==> src/rtl/telemetry_counter_gen.sv <==
// -----------------------------------------------------------------------------
// telemetry_counter_gen
//
// Transmit-side test source for the stream-0xD telemetry counter link. A free
// running timer produces one tick every g_period cycles while enabled. Each
// tick loads an 88-bit packet carrying a wrapping 10-bit counter and a 32-bit
// sequence number, presented over a valid/ready handshake. Two pulse inputs
// let the far-end checker be exercised: inject_drop skips one counter value,
// inject_corrupt flips bit 0 of the counter in one presented packet.
//
// Ports
//   i_clk_256M        in   1   single clock, rising edge
//   i_reset           in   1   synchronous, active-high, overrides everything
//   i_enable          in   1   1 = generate ticks; 0 = no new packets
//   i_packet_ready    in   1   downstream accepts when valid & ready
//   i_inject_drop     in   1   pulse: next accepted packet advances cnt by 2
//   i_inject_corrupt  in   1   pulse: next presented packet has cnt[0] flipped
//   o_packet_data     out  88  {4'h0, stream_id, 38'h0, seq[31:0], cnt[9:0]}
//   o_packet_valid    out  1   held until accepted
//   o_sent_count      out  32  accepted packets since reset (wraps)
//   o_overrun_count   out  16  ticks discarded while a packet was pending (saturates)
// -----------------------------------------------------------------------------
module telemetry_counter_gen #(
  parameter logic [15:0] g_period    = 16'd410,
  parameter logic [3:0]  g_stream_id = 4'hD,
  parameter logic [9:0]  g_cnt_init  = 10'd0
) (
  input  logic        i_clk_256M,
  input  logic        i_reset,
  input  logic        i_enable,
  input  logic        i_packet_ready,
  input  logic        i_inject_drop,
  input  logic        i_inject_corrupt,
  output logic [87:0] o_packet_data,
  output logic        o_packet_valid,
  output logic [31:0] o_sent_count,
  output logic [15:0] o_overrun_count
);

  typedef enum logic [0:0] {
    ST_IDLE = 1'b0,
    ST_SEND = 1'b1
  } state_t;

  state_t      r_state;
  logic [15:0] r_timer;
  logic [9:0]  r_cnt;
  logic        r_drop_flag;
  logic        r_corrupt_flag;
  logic        r_pkt_corrupt;   // the packet currently held was built corrupted
  logic [87:0] r_packet_data;
  logic        r_packet_valid;
  logic [31:0] r_sent_count;
  logic [15:0] r_overrun_count;

  logic        w_tick;
  logic        w_accept;
  logic        w_load;
  logic        w_overrun;
  logic [9:0]  w_cnt_nxt;
  logic [31:0] w_sent_nxt;
  logic        w_corrupt_eff;

  function automatic logic [15:0] sat_inc16(input logic [15:0] val);
    return (val == 16'hFFFF) ? val : val + 16'd1;
  endfunction

  // Modulo-1024 advance; a pending drop skips one value.
  function automatic logic [9:0] cnt_advance(input logic [9:0] cnt, input logic drop);
    return cnt + (drop ? 10'd2 : 10'd1);
  endfunction

  function automatic logic [87:0] pack(input logic [9:0] cnt, input logic [31:0] seq);
    return {4'h0, g_stream_id, 38'h0, seq, cnt};
  endfunction

  assign w_tick    = i_enable && (r_timer == (g_period - 16'd1));
  assign w_accept  = (r_state == ST_SEND) && i_packet_ready;
  assign w_load    = w_tick && ((r_state == ST_IDLE) || w_accept);
  assign w_overrun = w_tick && (r_state == ST_SEND) && !w_accept;

  // A load coincident with an accept sees the post-accept counter and count,
  // so back-to-back packets stay in sequence.
  assign w_cnt_nxt  = w_accept ? cnt_advance(r_cnt, r_drop_flag) : r_cnt;
  assign w_sent_nxt = w_accept ? r_sent_count + 32'd1 : r_sent_count;

  // The corrupt request is consumed by the accept of the packet it corrupted;
  // until then further pulses merge into it. A fresh pulse always arms it.
  assign w_corrupt_eff = (r_corrupt_flag & ~(w_accept & r_pkt_corrupt)) | i_inject_corrupt;

  always_ff @(posedge i_clk_256M) begin
    if (i_reset) begin
      r_state         <= ST_IDLE;
      r_timer         <= 16'd0;
      r_cnt           <= g_cnt_init;
      r_drop_flag     <= 1'b0;
      r_corrupt_flag  <= 1'b0;
      r_pkt_corrupt   <= 1'b0;
      r_packet_data   <= 88'h0;
      r_packet_valid  <= 1'b0;
      r_sent_count    <= 32'd0;
      r_overrun_count <= 16'd0;
    end else begin
      // Timer holds at zero while disabled so the first tick is g_period
      // cycles after enable rises.
      if (!i_enable || w_tick) r_timer <= 16'd0;
      else                     r_timer <= r_timer + 16'd1;

      r_cnt          <= w_cnt_nxt;
      r_sent_count   <= w_sent_nxt;
      r_corrupt_flag <= w_corrupt_eff;
      // A drop pulse arriving with an accept targets the following packet.
      r_drop_flag    <= w_accept ? i_inject_drop : (r_drop_flag | i_inject_drop);

      if (w_overrun) r_overrun_count <= sat_inc16(r_overrun_count);

      case (r_state)
        ST_IDLE: begin
          if (w_load) begin
            r_packet_data  <= pack(w_cnt_nxt ^ {9'b0, w_corrupt_eff}, w_sent_nxt);
            r_pkt_corrupt  <= w_corrupt_eff;
            r_packet_valid <= 1'b1;
            r_state        <= ST_SEND;
          end
        end
        ST_SEND: begin
          if (w_load) begin
            r_packet_data  <= pack(w_cnt_nxt ^ {9'b0, w_corrupt_eff}, w_sent_nxt);
            r_pkt_corrupt  <= w_corrupt_eff;
            r_packet_valid <= 1'b1;
            r_state        <= ST_SEND;
          end else if (w_accept) begin
            r_packet_valid <= 1'b0;
            r_state        <= ST_IDLE;
          end
        end
        default: begin
          r_packet_valid <= 1'b0;
          r_state        <= ST_IDLE;
        end
      endcase
    end
  end

  assign o_packet_data   = r_packet_data;
  assign o_packet_valid  = r_packet_valid;
  assign o_sent_count    = r_sent_count;
  assign o_overrun_count = r_overrun_count;

endmodule

==> config.mk <==
export PLATFORM = ihp-sg13g2
export DESIGN_NAME = telemetry_counter_gen
export DESIGN_NICKNAME = d
export VERILOG_FILES = /design/src/rtl/telemetry_counter_gen.sv
export SDC_FILE = /design/constraint.sdc
export NUM_CORES = 1
export LEC_CHECK = 0
export BUFFER_PORTS_ARGS = -buffer_cell sg13g2_buf_2
export CAP_MARGIN = 15
export CELL_PAD_IN_SITES_DETAIL_PLACEMENT = 1
export CELL_PAD_IN_SITES_GLOBAL_PLACEMENT = 2
export CORE_MARGIN = 24
export CORE_UTILIZATION = 36
export CTS_BUF_LIST = sg13g2_buf_4 sg13g2_buf_8 sg13g2_buf_16
export DETAILED_ROUTE_END_ITERATION = 12
export PLACE_DENSITY = 0.9
export SYNTH_ARGS = -nofsm -noshare
export SYNTH_HDL_FRONTEND = slang
export SYNTH_SLANG_ARGS = --single-unit
==> constraint.sdc <==
create_clock -name i_clk_256M -period 1.4 [get_ports i_clk_256M]
set_input_delay 0.07 -clock i_clk_256M [delete_from_list [all_inputs] [get_ports i_clk_256M]]
set_output_delay 0.07 -clock i_clk_256M [all_outputs]
set_load 0.005 [all_outputs]
==> ihp-sg13g2_excerpts/config.mk <==
# Some lines of ihp-sg13g2/config.mk
# A value set with ?= is a default, which the design's own settings replace.
export DONT_USE_CELLS += \
sg13g2_lgcp_1 \
sg13g2_sighold \
sg13g2_slgcp_1 \
sg13g2_dfrbp_2
export IO_PLACER_V ?= Metal2
export IO_PLACER_H ?= Metal3
export CORE_MARGIN ?= 17.5
export PLACE_DENSITY ?= 0.65
export MIN_ROUTING_LAYER    ?= Metal2
export MAX_ROUTING_LAYER    ?= Metal5
==> ihp-sg13g2_excerpts/tech.lef <==
# Some lines of ihp-sg13g2/lef/sg13g2_tech.lef
LAYER Metal2
  TYPE ROUTING ;
  DIRECTION VERTICAL ;
  PITCH 0.48 ;
  WIDTH 0.20 ;
END Metal2
LAYER Metal3
  TYPE ROUTING ;
  DIRECTION HORIZONTAL ;
  PITCH 0.42 ;
  WIDTH 0.20 ;
END Metal3
LAYER Metal4
  TYPE ROUTING ;
  DIRECTION VERTICAL ;
  PITCH 0.48 ;
  WIDTH 0.20 ;
END Metal4
LAYER Metal5
  TYPE ROUTING ;
  DIRECTION HORIZONTAL ;
  PITCH 0.42 ;
  WIDTH 0.20 ;
END Metal5
# Some lines of ihp-sg13g2/lef/sg13g2_stdcell.lef
SITE CoreSite
  CLASS CORE ;
  SIZE 0.48 BY 3.78 ;
END CoreSite
==> ihp-sg13g2_excerpts/setRC.tcl <==
# Some lines of ihp-sg13g2/setRC.tcl
# Resistance in kohm and capacitance in pF, per um of wire. Final timing uses extracted values instead.
set_layer_rc -layer Metal2 -resistance 2.53519E-03 -capacitance 1.69121E-04
set_layer_rc -layer Metal3 -resistance 1.54329E-03 -capacitance 1.82832E-04
set_layer_rc -layer Metal4 -resistance 6.31424E-04 -capacitance 1.66454E-04
set_layer_rc -layer Metal5 -resistance 6.84051E-04 -capacitance 8.57431E-05
set_wire_rc -signal -resistance 2.07259E-03 -capacitance 1.73072E-04
set_wire_rc -clock -resistance 2.48603E-03 -capacitance 1.44812E-04
==> ihp-sg13g2_excerpts/cells.lib <==
/* Parts of the Liberty data used for synthesis and timing (excerpt, values as in the source). It
   holds, for a selection of cell families, the type with the most instances after synthesis of run
   1. Some cells of the worst setup path after layout of run 1 are included. Some of that path's
   arcs have their delay table, with only the index points near the path's slews and loads. Of an
   arc's conditions, only those that set its delay on the path are kept. Other cells, attributes and
   tables are omitted. */
/* ihp-sg13g2/lib/sg13g2_stdcell_typ_1p20V_25C.lib */
library (sg13g2_stdcell_typ_1p20V_25C) {
  delay_model : table_lookup;
  capacitive_load_unit (1,pf);
  leakage_power_unit : "1pW";
  time_unit : "1ns";
  voltage_unit : "1V";
  input_threshold_pct_fall : 50;
  input_threshold_pct_rise : 50;
  nom_temperature : 25;
  nom_voltage : 1.2;
  output_threshold_pct_fall : 50;
  output_threshold_pct_rise : 50;
  slew_lower_threshold_pct_fall : 20;
  slew_lower_threshold_pct_rise : 20;
  slew_upper_threshold_pct_fall : 80;
  slew_upper_threshold_pct_rise : 80;
  operating_conditions (sg13g2_stdcell_typ_1p20V_25C) {
    process : 1;
    temperature : 25;
    voltage : 1.2;
  }
  lu_table_template (TIMING_DELAY_7x7ds1) {
    variable_1 : input_net_transition;
    variable_2 : total_output_net_capacitance;
  }
  cell (sg13g2_a21oi_1) {
    area : 9.072;
    pin (Y) {
      direction : "output";
      function : "!((A1*A2)+B1)";
      timing () {
        related_pin : "B1";
        timing_sense : negative_unate;
        timing_type : combinational;
        when : "(A1 * !A2)";
        cell_rise (TIMING_DELAY_7x7ds1) {
          index_1 ("0.0186, 0.0966");
          index_2 ("0.001, 0.0234, 0.039");
          values ( \
            "0.0442518, 0.177882, 0.26846", \
            "0.0714742, 0.213119, 0.303945" \
          );
        }
      }
    }
    pin (A1) {
      direction : "input";
      capacitance : 0.00301392;
    }
    pin (A2) {
      direction : "input";
      capacitance : 0.00304949;
    }
    pin (B1) {
      direction : "input";
      capacitance : 0.00287829;
    }
  }
  cell (sg13g2_buf_1) {
    area : 7.2576;
    cell_leakage_power : 110.317;
    pin (X) {
      direction : "output";
      function : "A";
    }
    pin (A) {
      direction : "input";
      capacitance : 0.00226339;
    }
  }
  cell (sg13g2_buf_8) {
    area : 23.5872;
    pin (X) {
      direction : "output";
      function : "A";
      timing () {
        related_pin : "A";
        timing_sense : positive_unate;
        timing_type : combinational;
        cell_rise (TIMING_DELAY_7x7ds1) {
          index_1 ("0.174, 0.3294");
          index_2 ("0.001, 0.1872");
          values ( \
            "0.118276, 0.194256", \
            "0.153844, 0.234287" \
          );
        }
      }
    }
    pin (A) {
      direction : "input";
      capacitance : 0.00856578;
    }
  }
  cell (sg13g2_dfrbpq_1) {
    area : 48.9888;
    cell_leakage_power : 510.516;
    pin (Q) {
      direction : "output";
      function : "IQ";
    }
    pin (CLK) {
      direction : "input";
      capacitance : 0.00276968;
    }
    pin (D) {
      direction : "input";
      capacitance : 0.00141962;
    }
    pin (RESET_B) {
      direction : "input";
      capacitance : 0.00508666;
    }
    ff (IQ,IQN) {
      clear : "RESET_B'";
      clocked_on : "CLK";
      next_state : "D";
    }
  }
  cell (sg13g2_dfrbpq_2) {
    area : 50.8032;
    pin (Q) {
      direction : "output";
      function : "IQ";
      timing () {
        related_pin : "CLK";
        timing_sense : non_unate;
        timing_type : rising_edge;
        cell_fall (TIMING_DELAY_7x7ds1) {
          index_1 ("0.0186, 0.0966, 0.174");
          index_2 ("0.001, 0.0468, 0.078");
          values ( \
            "0.166796, 0.229169, 0.264228", \
            "0.204373, 0.266674, 0.301771", \
            "0.229688, 0.291984, 0.327085" \
          );
        }
      }
    }
    pin (CLK) {
      direction : "input";
      capacitance : 0.00277906;
    }
    pin (D) {
      direction : "input";
      capacitance : 0.00142328;
    }
    pin (RESET_B) {
      direction : "input";
      capacitance : 0.00513072;
    }
    ff (IQ,IQN) {
      clear : "RESET_B'";
      clocked_on : "CLK";
      next_state : "D";
    }
  }
  cell (sg13g2_nand2_1) {
    area : 7.2576;
    cell_leakage_power : 81.2456;
    pin (Y) {
      direction : "output";
      function : "!(A*B)";
    }
    pin (A) {
      direction : "input";
      capacitance : 0.00288593;
    }
    pin (B) {
      direction : "input";
      capacitance : 0.00297812;
    }
  }
  cell (sg13g2_nor2_1) {
    area : 7.2576;
    cell_leakage_power : 82.9235;
    pin (Y) {
      direction : "output";
      function : "!(A+B)";
    }
    pin (A) {
      direction : "input";
      capacitance : 0.00304068;
    }
    pin (B) {
      direction : "input";
      capacitance : 0.00291906;
    }
  }
  cell (sg13g2_nor4_2) {
    area : 21.7728;
    pin (Y) {
      direction : "output";
      function : "!(A+B+C+D)";
      timing () {
        related_pin : "C";
        timing_sense : negative_unate;
        timing_type : combinational;
        cell_rise (TIMING_DELAY_7x7ds1) {
          index_1 ("0.0966, 0.174, 0.3294");
          index_2 ("0.001, 0.0468, 0.078");
          values ( \
            "0.115165, 0.392629, 0.577629", \
            "0.13108, 0.416917, 0.602156", \
            "0.153907, 0.466131, 0.653109" \
          );
        }
      }
    }
    pin (A) {
      direction : "input";
      capacitance : 0.00575888;
    }
    pin (B) {
      direction : "input";
      capacitance : 0.00571716;
    }
    pin (C) {
      direction : "input";
      capacitance : 0.00567206;
    }
    pin (D) {
      direction : "input";
      capacitance : 0.00553397;
    }
  }
  cell (sg13g2_o21ai_1) {
    area : 9.072;
    pin (Y) {
      direction : "output";
      function : "!((A1+A2)*B1)";
      timing () {
        related_pin : "A2";
        timing_sense : negative_unate;
        timing_type : combinational;
        cell_fall (TIMING_DELAY_7x7ds1) {
          index_1 ("0.0186, 0.0966");
          index_2 ("0.001, 0.0234, 0.039");
          values ( \
            "0.0393224, 0.133673, 0.19786", \
            "0.0625656, 0.168741, 0.233757" \
          );
        }
      }
    }
    pin (A1) {
      direction : "input";
      capacitance : 0.00337155;
    }
    pin (A2) {
      direction : "input";
      capacitance : 0.0033406;
    }
    pin (B1) {
      direction : "input";
      capacitance : 0.00320963;
    }
  }
}
* Word-level counts from Yosys, hierarchy flattened
Index checks and enable logic that the tools add are counted.
** Storage, ports and cells
- Register bits :: 167
- Bits in latches :: 0
- Bits in writable memories :: 0
- Bits in read-only memories :: 0
- Input bits :: 6
- Output and inout bits :: 137
- Logic and storage cells :: 52
- Memories :: 0
** Operators by class
- Add/sub/neg operators :: 4
- Multipliers :: 0
- Divide/modulo/power cells :: 0
- Order comparisons :: 0
- Equal/unequal tests :: 4
- Shift-type cells :: 0
- Multiplexer cells :: 14
- Bitwise gates (word level) :: 8
- Reductions and logical operators :: 12
** Operators by type and width (count)
- $mux W88 :: 1
- $add A16 B1 Y16 const B :: 2
- $add A32 B1 Y32 const B :: 1
- $mux W32 :: 1
- $eq A16 B16 Y1 const B :: 1
- $eq A16 B9 Y1 const B :: 1
- $add A10 B2 Y10 :: 1
- $mux W10 :: 1
- $xor A10 B1 Y10 :: 1
- $mux W1 :: 8
- $logic_and A1 B1 Y1 :: 5
- $pmux W1 S2 :: 2
- $reduce_and A2 Y1 :: 2
- $ne A3 B1 Y1 const B :: 1
- $not A1 Y1 :: 3
- $and A1 B1 Y1 :: 2
- $logic_not A1 Y1 :: 2
- $logic_or A1 B1 Y1 :: 2
- $mux W2 :: 1
- $ne A2 B2 Y1 const B :: 1
- $or A1 B1 Y1 :: 2
- $reduce_or A2 Y1 :: 1

* Logic depth before layout (Yosys ltp)
Gate-level depths: netlist of run 1.
- Word-level depth :: 7
- Mapped depth :: 8
- Mapped depth without buffers :: 5

* Worst setup path after synthesis of run 1
No wires, ideal clock.
- Path kind :: reg2reg
- Start :: register r_overrun_count[1] (netlist: o_overrun_count[1])
- End :: register r_overrun_count[13] (netlist: o_overrun_count[13])
- Setup time :: 122 ps
- Arrival time :: 1154 ps
- Data required time :: 1278 ps
- Setup slack :: 125 ps
- Cell stages (with the launch flop) :: 8
- Buffers on the path :: 2
- Clock period less this slack :: 1275 ps
- Path through :: dfrbpq_1 > buf_2 > and4_1 > nand2_2 > or4_1 > buf_4 > nor4_2 > mux2_1
** On the way
- Longest elaborated chain between the ends :: 3
- Elaborated cells between the ends (all ways) :: 4
- Those cells by class :: 1 x add/sub; 1 x eq/ne; 1 x bitwise; 1 x reduce/logical
** RTL lines
- from (decl) :: RTL line 54 : logic [15:0] r_overrun_count;
- from (signal assigned) :: RTL line 115 : if (w_overrun) r_overrun_count <= sat_inc16(r_overrun_count);
- parallel branches: the longest is 3 deep, another holds $add A16 B1 Y16
Parallel ways; which one is timed is not known.
A chain may end at the register's enable or synchronous reset.

* Final worst setup path of run 1
- Start :: register r_timer[5]
- End :: register r_packet_data[26] (netlist: o_packet_data[26])
** On the way
- Longest elaborated chain between the ends :: 3
** RTL lines
- from (decl) :: RTL line 46 : logic [15:0] r_timer;
- from (signal assigned) :: RTL line 107 : else r_timer <= r_timer + 16'd1;
- $eq A16 B9 Y1 :: RTL line 77 : assign w_tick = i_enable && (r_timer == (g_period - 16'd1));
- $logic_and A1 B1 Y1 :: RTL line 77
- $logic_and A1 B1 Y1 :: RTL line 79 : assign w_load = w_tick && ((r_state == ST_IDLE) || w_accept);
- to (signal assigned) :: RTL line 120 : r_packet_data <= pack(w_cnt_nxt ^ {9'b0, w_corrupt_eff}, w_sent_nxt);
- to (signal assigned) :: RTL line 128 : r_packet_data <= pack(w_cnt_nxt ^ {9'b0, w_corrupt_eff}, w_sent_nxt);
- to (decl) :: RTL line 51 : logic [87:0] r_packet_data;
Every way passes these cells.

* Use of the excerpt's cells after synthesis of run 1
** Instances and area
- dfrbpq_1 :: count 122, area 5976.6 um^2
- nor2_1 :: count 74, area 537.1 um^2
- buf_1 :: count 63, area 457.2 um^2
- nand2_1 :: count 59, area 428.2 um^2
- a21oi_1 :: count 53, area 480.8 um^2
- o21ai_1 :: count 32, area 290.3 um^2
- buf_8 :: count 6, area 141.5 um^2
- nor4_2 :: count 5, area 108.9 um^2
- types not in the excerpt (27) :: count 245, area 2732.5 um^2
- total :: count 659, area 11153.1 um^2

* Slew, load and delay along the final worst setup path of run 1
Extracted parasitics: loads include the wires, and delays are computed at the effective capacitance, not at the whole load.
** Start of the path
- Path kind :: reg2reg
- Launch clock arrival :: 0.3617 ns
** Arc by arc
- dfrbpq_2 :: pins CLK -> Q, transitions rise -> fall, wire delay to the input 0.0000 ns, input slew 0.0218 ns, fanout 3, load capacitance 0.0165 pF, arc delay 0.1893 ns
- nor4_2 :: pins A -> Y, transitions fall -> rise, wire delay to the input 0.0002 ns, input slew 0.0382 ns, fanout 2, load capacitance 0.0124 pF, arc delay 0.1862 ns
- nand3_1 :: pins A -> Y, transitions rise -> fall, wire delay to the input 0.0002 ns, input slew 0.1633 ns, fanout 3, load capacitance 0.0137 pF, arc delay 0.1766 ns
- nor4_2 :: pins C -> Y, transitions fall -> rise, wire delay to the input 0.0001 ns, input slew 0.1530 ns, fanout 2, load capacitance 0.0142 pF, arc delay 0.2085 ns
- buf_8 :: pins A -> X, transitions rise -> rise, wire delay to the input 0.0002 ns, input slew 0.1827 ns, fanout 7, load capacitance 0.0655 pF, arc delay 0.1462 ns
- buf_16 :: pins A -> X, transitions rise -> rise, wire delay to the input 0.0008 ns, input slew 0.0500 ns, fanout 7, load capacitance 0.0473 pF, arc delay 0.0800 ns
- buf_16 :: pins A -> X, transitions rise -> rise, wire delay to the input 0.0014 ns, input slew 0.0265 ns, fanout 7, load capacitance 0.0326 pF, arc delay 0.0660 ns
- buf_1 :: pins A -> X, transitions rise -> rise, wire delay to the input 0.0003 ns, input slew 0.0222 ns, fanout 2, load capacitance 0.0100 pF, arc delay 0.0776 ns
- o21ai_1 :: pins A2 -> Y, transitions rise -> fall, wire delay to the input 0.0001 ns, input slew 0.0491 ns, fanout 1, load capacitance 0.0042 pF, arc delay 0.0626 ns
- a21oi_1 :: pins B1 -> Y, transitions fall -> rise, wire delay to the input 0.0000 ns, input slew 0.0489 ns, fanout 1, load capacitance 0.0026 pF, arc delay 0.0644 ns
** At the end point
- Arrival time :: 1.6223 ns
- Data required time :: 1.6413 ns
- Setup slack :: 0.0189 ns

==> impl_metrics.json, run 1 <==
{
  "outcome": "complete, but fails checks",
  "violations": "max-fanout violations",
  "antenna_found_initial": 0,
  "gp_congestion": 0.5417,
  "drv_fanout": 1,
  "cp-start-kind": "flop",
  "cts_tree": "done",
  "setup_viol": 0,
  "p_per_area_nw_per_um2": 630.3,
  "rr_startpoint": "r_timer[5]",
  "fp-row-count": 45,
  "core_um2": 29880,
  "maxCapViolCount": 0,
  "area_growth_pct": 36.83,
  "reg2reg_setup_slack_ns": 0.02,
  "drtIter0Drc": 210,
  "slew_headroom_pct": 87.63,
  "vias": 5155,
  "vias_per_cell": 5.134,
  "grt_pass1_vias": 5559,
  "die_area_um2": 50180,
  "hold_viol": 0,
  "required_ns": 1.64,
  "synth_seq_area_share_pct": 53.59,
  "internal-power_mw": 8.157,
  "netSwitchingFraction_pct": 15.20,
  "min_period_over_period_pct": 98.65,
  "ir_drop_v": 0.01222,
  "critical_path_class": "flop to flop",
  "tightest_slew_ns": 0.3101,
  "fmax_mhz": 724.1,
  "layout-drive-gt1-share_pct": 20.82,
  "dieHeight_um": 224.0,
  "worstHoldStart": "i_inject_drop",
  "grt_pass1_wl_um": 40040,
  "cts_root_buffer": "buf_8",
  "antenna_cells": 0,
  "pwr-share-clk_pct": 49.2,
  "die-width_um": 224.0,
  "syn-mean-instance-area_um2": 16.92,
  "first_pass_iters": 4,
  "min_to": "r_drop_flag",
  "worstReg2RegEnd": "o_packet_data[26]",
  "post_drt_wl_per_cell_um": 26.51,
  "clk_pin_slew_worst_paths_ns": 0.02,
  "ys_seq_elements": 122,
  "overflow": 0,
  "start_util_pct": 37.32,
  "io_buffers": 99,
  "reg2reg_depth": 9,
  "ys_types": 35,
  "p_sw_mw": 1.462,
  "clock_sinks": 122,
  "period_needed_ns": 1.381,
  "hold_slack_ns": 0.2552,
  "placed_cells": 920,
  "mostFrequentLayoutCells": "tiehi, dfrbpq_1, buf_2",
  "finalMaxSlewViolations": 0,
  "rsz0062_at_grt": "true",
  "grt_max_degree": 17,
  "cts_made_buffers": 49,
  "hpwlAfterDp_um": 20430,
  "drc_errors": 0,
  "hold_path.class": "input pin to flop",
  "h-tree-depth": 5,
  "wl_metal4_um": 233,
  "layout.nets": 1006,
  "final_common_cell": "tiehi",
  "drt-metal2-wl_um": 15510,
  "combPwrFrac_pct": 1.6,
  "cp-end-kind": "flop",
  "fin_cells": 1004,
  "nWellTaps": 0,
  "path_max_fanout": 7,
  "ys.warnings.count": 1,
  "whs_path_depth": 4,
  "metal3_wirelength_um": 10870,
  "pin_count": 143,
  "synth_area_um2": 11150,
  "finClkSkew_ns": 0.005332,
  "cts.path.max_buffers": 3,
  "setup_tns_ns": 0,
  "p_seq_share_pct": 49.2,
  "wl_um": 26610,
  "syn-instance-count": 659,
  "grt.total_usage_pct": 6.921,
  "clk_latency_ns": 0.37,
  "ant_nets": 0,
  "power.leakage_nw": 906.1,
  "arrival_ns": 1.62
}
how the worst max path moves through the flow:
stage                       startpoint             endpoint  cells past startpoint
finish                      r_timer[5]    o_packet_data[26]                      9
global route                r_timer[5]    o_packet_data[25]                      8
CTS                   o_sent_count[10]    o_packet_data[36]                      6
detailed placement          r_timer[4]    o_packet_data[30]                      8
global placement       o_sent_count[1]    o_packet_data[30]                      8
floorplan           o_overrun_count[1]  o_overrun_count[13]                      7
power groups by stage:
stage | combinational [mW] | clock, mW | sequential (mW)
after CTS | 0.133 | 4.80 | 4.73
final | 0.151 | 4.73 | 4.74
after global routing | 0.176 | 4.97 | 4.73
after floorplan | 0.118 | 0 | 4.77
after global placement | 0.122 | 0 | 4.77
after detailed placement | 0.124 | 0 | 4.77
cells in the mapped netlist (all sizes together):
cell type / number / share of area, %
a21o: 1 / 0.11
a21oi: 54 / 4.4
a221oi: 3 / 0.39
and2: 24 / 2.0
and3: 8 / 0.91
and4: 7 / 0.91
buf: 86 / 6.9
dfrbpq: 122 / 54
inv: 17 / 0.83
mux2: 6 / 0.98
nand2: 60 / 3.9
nand2b: 1 / 0.081
nand3: 21 / 1.7
nand3b: 3 / 0.34
nand4: 23 / 2.2
nor2: 74 / 4.8
nor2b: 11 / 0.93
nor3: 24 / 2.0
nor4: 17 / 2.1
o21ai: 32 / 2.6
or2: 2 / 0.16
or3: 4 / 0.46
or4: 3 / 0.39
tiehi: 1 / 0.065
tielo: 1 / 0.065
xnor2: 33 / 4.3
xor2: 21 / 2.7
routing by layer:
metal	part of all wire (%)	track usage (%)
Metal5	0	0
Metal3	41	10.47
Metal4	0.88	0
Metal2	58	18.04
logic make-up after synthesis:
family	Yosys count	share of synthesized area, %
AO/OA/AOI/OAI	90	7.548
other	2	0.1301
buffers and inverters	103	7.727
multiplexers	6	0.9761
XOR/XNOR	54	7.028
AND/OR/NAND/NOR	282	23.00
flip-flops	122	53.59
cell type report:
| cell class | instances | area (um^2) |
|---|---|---|
| fillers | 2059 | 14620 |
| flip-flops and latches | 122 | 5982 |
| multi-input cells | 432 | 4404 |
| repair buffers | 213 | 2048 |
| clock buffers | 49 | 1504 |
| tie cells | 165 | 1198 |
| inverters | 17 | 92.53 |
| clock inverters | 6 | 32.66 |
critical path: stages (launching register included):
cell	delay, ns
dfrbpq_2	0.19
nor4_2	0.19
nand3_1	0.18
nor4_2	0.21
buf_8	0.15
buf_16	0.08
buf_16	0.07
buf_1	0.08
o21ai_1	0.06
a21oi_1	0.06
state kept, by name, summed over array words and instances, names as in the netlist:
signal / cells
o_packet_valid: 1
o_sent_count: 32
r_state: 1
r_drop_flag: 1
r_corrupt_flag: 1
r_pkt_corrupt: 1
r_cnt: 10
r_timer: 16
o_packet_data: 43
o_overrun_count: 16
timing repair:
action | 4_1_cts | 5_1_grt
hold buffers | 5 | 0
setup endpoints to repair | 12 | 62
hold endpoints to repair | 10 | 0
setup buffers | 3 | 22
resized for setup | 1 | 37
pin swaps | 3 | 17
per-stage QoR:
stage	power (mW)	util [%]	worst slack, ns	cell area [um^2]
after floorplan	4.888	-	0.1246	12340
final	9.619	51.07	0.01893	15260
after global routing	9.882	51.07	-0.04957	15260
after CTS	9.663	49.69	0.004685	14850
after global placement	4.893	44.17	0.02381	13200
after detailed placement	4.895	44.17	-0.03038	13200
Note: power is estimated with default switching activity, not from simulation.
==> run 2, diff against run 1 <==
--- a/config.mk
+++ b/config.mk
@@ -5,15 +5,17 @@
 export SDC_FILE = /design/constraint.sdc
 export NUM_CORES = 1
 export LEC_CHECK = 0
+export ABC_AREA = 1
 export BUFFER_PORTS_ARGS = -buffer_cell sg13g2_buf_2
 export CAP_MARGIN = 15
 export CELL_PAD_IN_SITES_DETAIL_PLACEMENT = 1
 export CELL_PAD_IN_SITES_GLOBAL_PLACEMENT = 2
 export CORE_MARGIN = 24
-export CORE_UTILIZATION = 36
+export CORE_UTILIZATION = 35
 export CTS_BUF_LIST = sg13g2_buf_4 sg13g2_buf_8 sg13g2_buf_16
 export DETAILED_ROUTE_END_ITERATION = 12
 export PLACE_DENSITY = 0.9
 export SYNTH_ARGS = -nofsm -noshare
 export SYNTH_HDL_FRONTEND = slang
 export SYNTH_SLANG_ARGS = --single-unit
+export TNS_END_PERCENT = 1
==> run 2 against run 1 <==
- the run ends with max-fanout violations, negative setup slack unresolved
- sequential power about the same
- cell count increased by 1.5%
- largest cell class unchanged
- hold slack got worse by 0.17 ns
- flip-flop and latch count unchanged
- critical path type unchanged
- global-route usage about the same
- synthesized cell count decreased by 6.4%
- largest power group is now clock
==> impl_metrics.json, run 2 <==
{
  "final_common_cell": "buf_1",
  "grt_pass1_vias": 5423,
  "clk_latency_ns": 0.37,
  "cp-start-kind": "flop",
  "synthSimpleGateAreaFrac_pct": 18.65,
  "cp-end-kind": "flop",
  "fin_util_pct": 52.13,
  "hold_path.class": "input pin to flop",
  "overflow": 0,
  "clock_sinks": 122,
  "synth_most_common_cell": "dfrbpq_1",
  "power.leakage_nw": 837.2,
  "fillerInstances": 1960,
  "antenna_found_initial": 0,
  "tightest_slew_ns": 0.2495,
  "syn-mean-instance-area_um2": 16.52,
  "ff_latch_area_um2": 5978,
  "synth_area_um2": 10190,
  "cts_tree": "done",
  "ir_drop_v": 0.005758,
  "grt.total_usage_pct": 6.948,
  "power_mw": 9.624,
  "grt_pass1_wl_um": 37790,
  "setup_tns_ns": -24.87,
  "grt_max_degree": 17,
  "drv_fanout": 1,
  "worstReg2RegEnd": "o_packet_data[41]",
  "layout.nets": 1021,
  "rr_startpoint": "r_state",
  "h-tree-depth": 5,
  "drc_errors": 0,
  "synthXorXnorAreaFrac_pct": 4.842,
  "post_drt_wl_per_cell_um": 24.13,
  "synth_area_leaders": "dfrbpq_1, nor2_1, a21oi_1, buf_1, o21ai_1",
  "cts_made_buffers": 49,
  "dieHeight_um": 218.7,
  "ys_seq_elements": 122,
  "vias": 4816,
  "maxCapViolCount": 0,
  "critical_path_class": "flop to flop",
  "hold_slack_ns": 0.08074,
  "wl_um": 24590,
  "finalMaxSlewViolations": 0,
  "synth_ff_type": "dfrbpq_1",
  "core_um2": 28340,
  "muxShareOfSynthArea_pct": 0,
  "ys_types": 30,
  "worst_slack_ns": -0.7023,
  "reg2reg_depth": 17,
  "finClkSkew_ns": 0.006153,
  "die-width_um": 218.7,
  "drtIter0Drc": 164,
  "start_util_pct": 35.97,
  "setup_viol": 76,
  "synth_compound_area_share_pct": 9.434,
  "area_growth_pct": 44.93,
  "dp_slack_ns": -0.6225,
  "min_to": "r_state",
  "synth.top_cell.area_share_pct": 58.63,
  "vias_per_cell": 4.726,
  "min_period_over_period_pct": 150.2,
  "synth_area_leader_cell": "dfrbpq_1",
  "clk_pin_slew_worst_paths_ns": 0.02,
  "synth_comb_area_leader": "simple AND/OR/NAND/NOR gates",
  "layout-drive-gt1-share_pct": 20.80,
  "arrival_ns": 2.35,
  "hpwlAfterDp_um": 18890,
  "outcome": "complete, but fails checks",
  "gp_congestion": 0.5605,
  "fp-row-count": 44,
  "slew_headroom_pct": 90.05,
  "first_pass_iters": 4,
  "reg2reg_setup_slack_ns": -0.70,
  "ys.warnings.count": 1,
  "nWellTaps": 0,
  "path_max_fanout": 5,
  "largest_reg_flops": 43,
  "cts_root_buffer": "buf_8",
  "period_needed_ns": 2.102,
  "pin_count": 143,
  "ant_nets": 0,
  "p_per_area_nw_per_um2": 651.5,
  "syn-instance-count": 617,
  "antenna_cells": 0,
  "required_ns": 1.65,
  "yosys-top-cells-count": "dfrbpq_1, nor2_1, buf_1, inv_1, a21oi_1",
  "mostFrequentLayoutCells": "buf_1, tiehi, dfrbpq_1",
  "die_area_um2": 47810,
  "worstHoldStart": "i_packet_ready",
  "rsz0062_at_grt": "true",
  "violations": "max-fanout violations, negative setup slack",
  "synth_seq_area_share_pct": 58.63,
  "multi_input_area_um2": 3482,
  "hold_viol": 0,
  "io_buffers": 99,
  "fmax_mhz": 475.7,
  "whs_path_depth": 5,
  "cts.path.max_buffers": 3
}
[run 2: changes by cell type after synthesis, sizes merged, moves of 11 or more]
cell,delta
and2,-15
buf,-18
inv,+46
nand2,-26
nand2b,+11
nand4,-16
nor2,+21
nor4,-12
o21ai,+16
xor2,-16
[run 2: logic make-up (layout without fill, tap and decap cells)]
group	Yosys count	in the layout
compound gates	105	105
xor+xnor	34	34
buf+inv	131	370
flops	122	122
other cells	2	165
simple gates	223	223
[run 2: cell type report]
cell class | count | share of cell area, %
Multi-Input combinational cell | 362 | 23.57
Timing Repair Buffer | 252 | 15.12
Sequential cell | 122 | 40.47
Tie cell | 165 | 8.106
Clock buffer | 49 | 10.18
Inverter | 63 | 2.334
Clock inverter | 6 | 0.2211
[run 2: how the worst max path moves through the flow]
stage	slack, ns	start	endpoint
finish	-0.70	r_state	o_packet_data[41]
global route	-0.92	r_state	o_sent_count[30]
CTS	-0.71	r_state	o_sent_count[30]
detailed placement	-0.62	r_state	o_packet_data[40]
global placement	-0.55	r_state	o_packet_data[41]
floorplan	-0.82	o_sent_count[0]	o_packet_data[41]
[run 2: layer usage]
| layer | global-route usage, % | share of wire, % | vias up | routed length [um] |
|---|---|---|---|---|
| Metal5 | 0 | 0 | - | 0 |
| Metal4 | 0 | 0.57 | 0 | 139 |
| Metal3 | 10.27 | 40 | 30 | 9885 |
| Metal2 | 18.41 | 59 | 2097 | 14570 |
| Metal1 | - | - | 2689 | - |
[run 2: stage by stage]
step,instance area [um^2],std cells
after global routing,14770,1019
after global placement,13010,958
final,14770,1019
after floorplan,11380,780
after detailed placement,13010,958
after CTS,14740,1017
[run 2: where the power goes]
part / switching [mW] / internal (mW) / total [mW]
registers: 0.00159 / 4.73 / 4.73
clock network: 1.36 / 3.39 / 4.76
logic: 0.109 / 0.0243 / 0.133
[run 2: worst max-delay path, stage by stage (launching register included)]
cell and delay, ns:
dfrbpq_2 0.19, nand2_2 0.06, nor3_2 0.09, nand4_1 0.10, buf_2 0.11, nor3_2 0.08
nand4_1 0.18, nor3_2 0.14, nand4_1 0.19, nor3_2 0.15, nand4_1 0.15, buf_4 0.13
nor2_2 0.11, nand3_1 0.13, nand2_2 0.06, nand2_2 0.05, nor2b_2 0.06, nor2b_2 0.03
[run 2: what timing repair did]
action                                  CTS  global route
hold buffers                              3             0
endpoints found under the setup margin   90           106
endpoints found under the hold margin     4             0
pin swaps                                 1             3
setup buffers                             1             2
gates resized for setup                  28             6
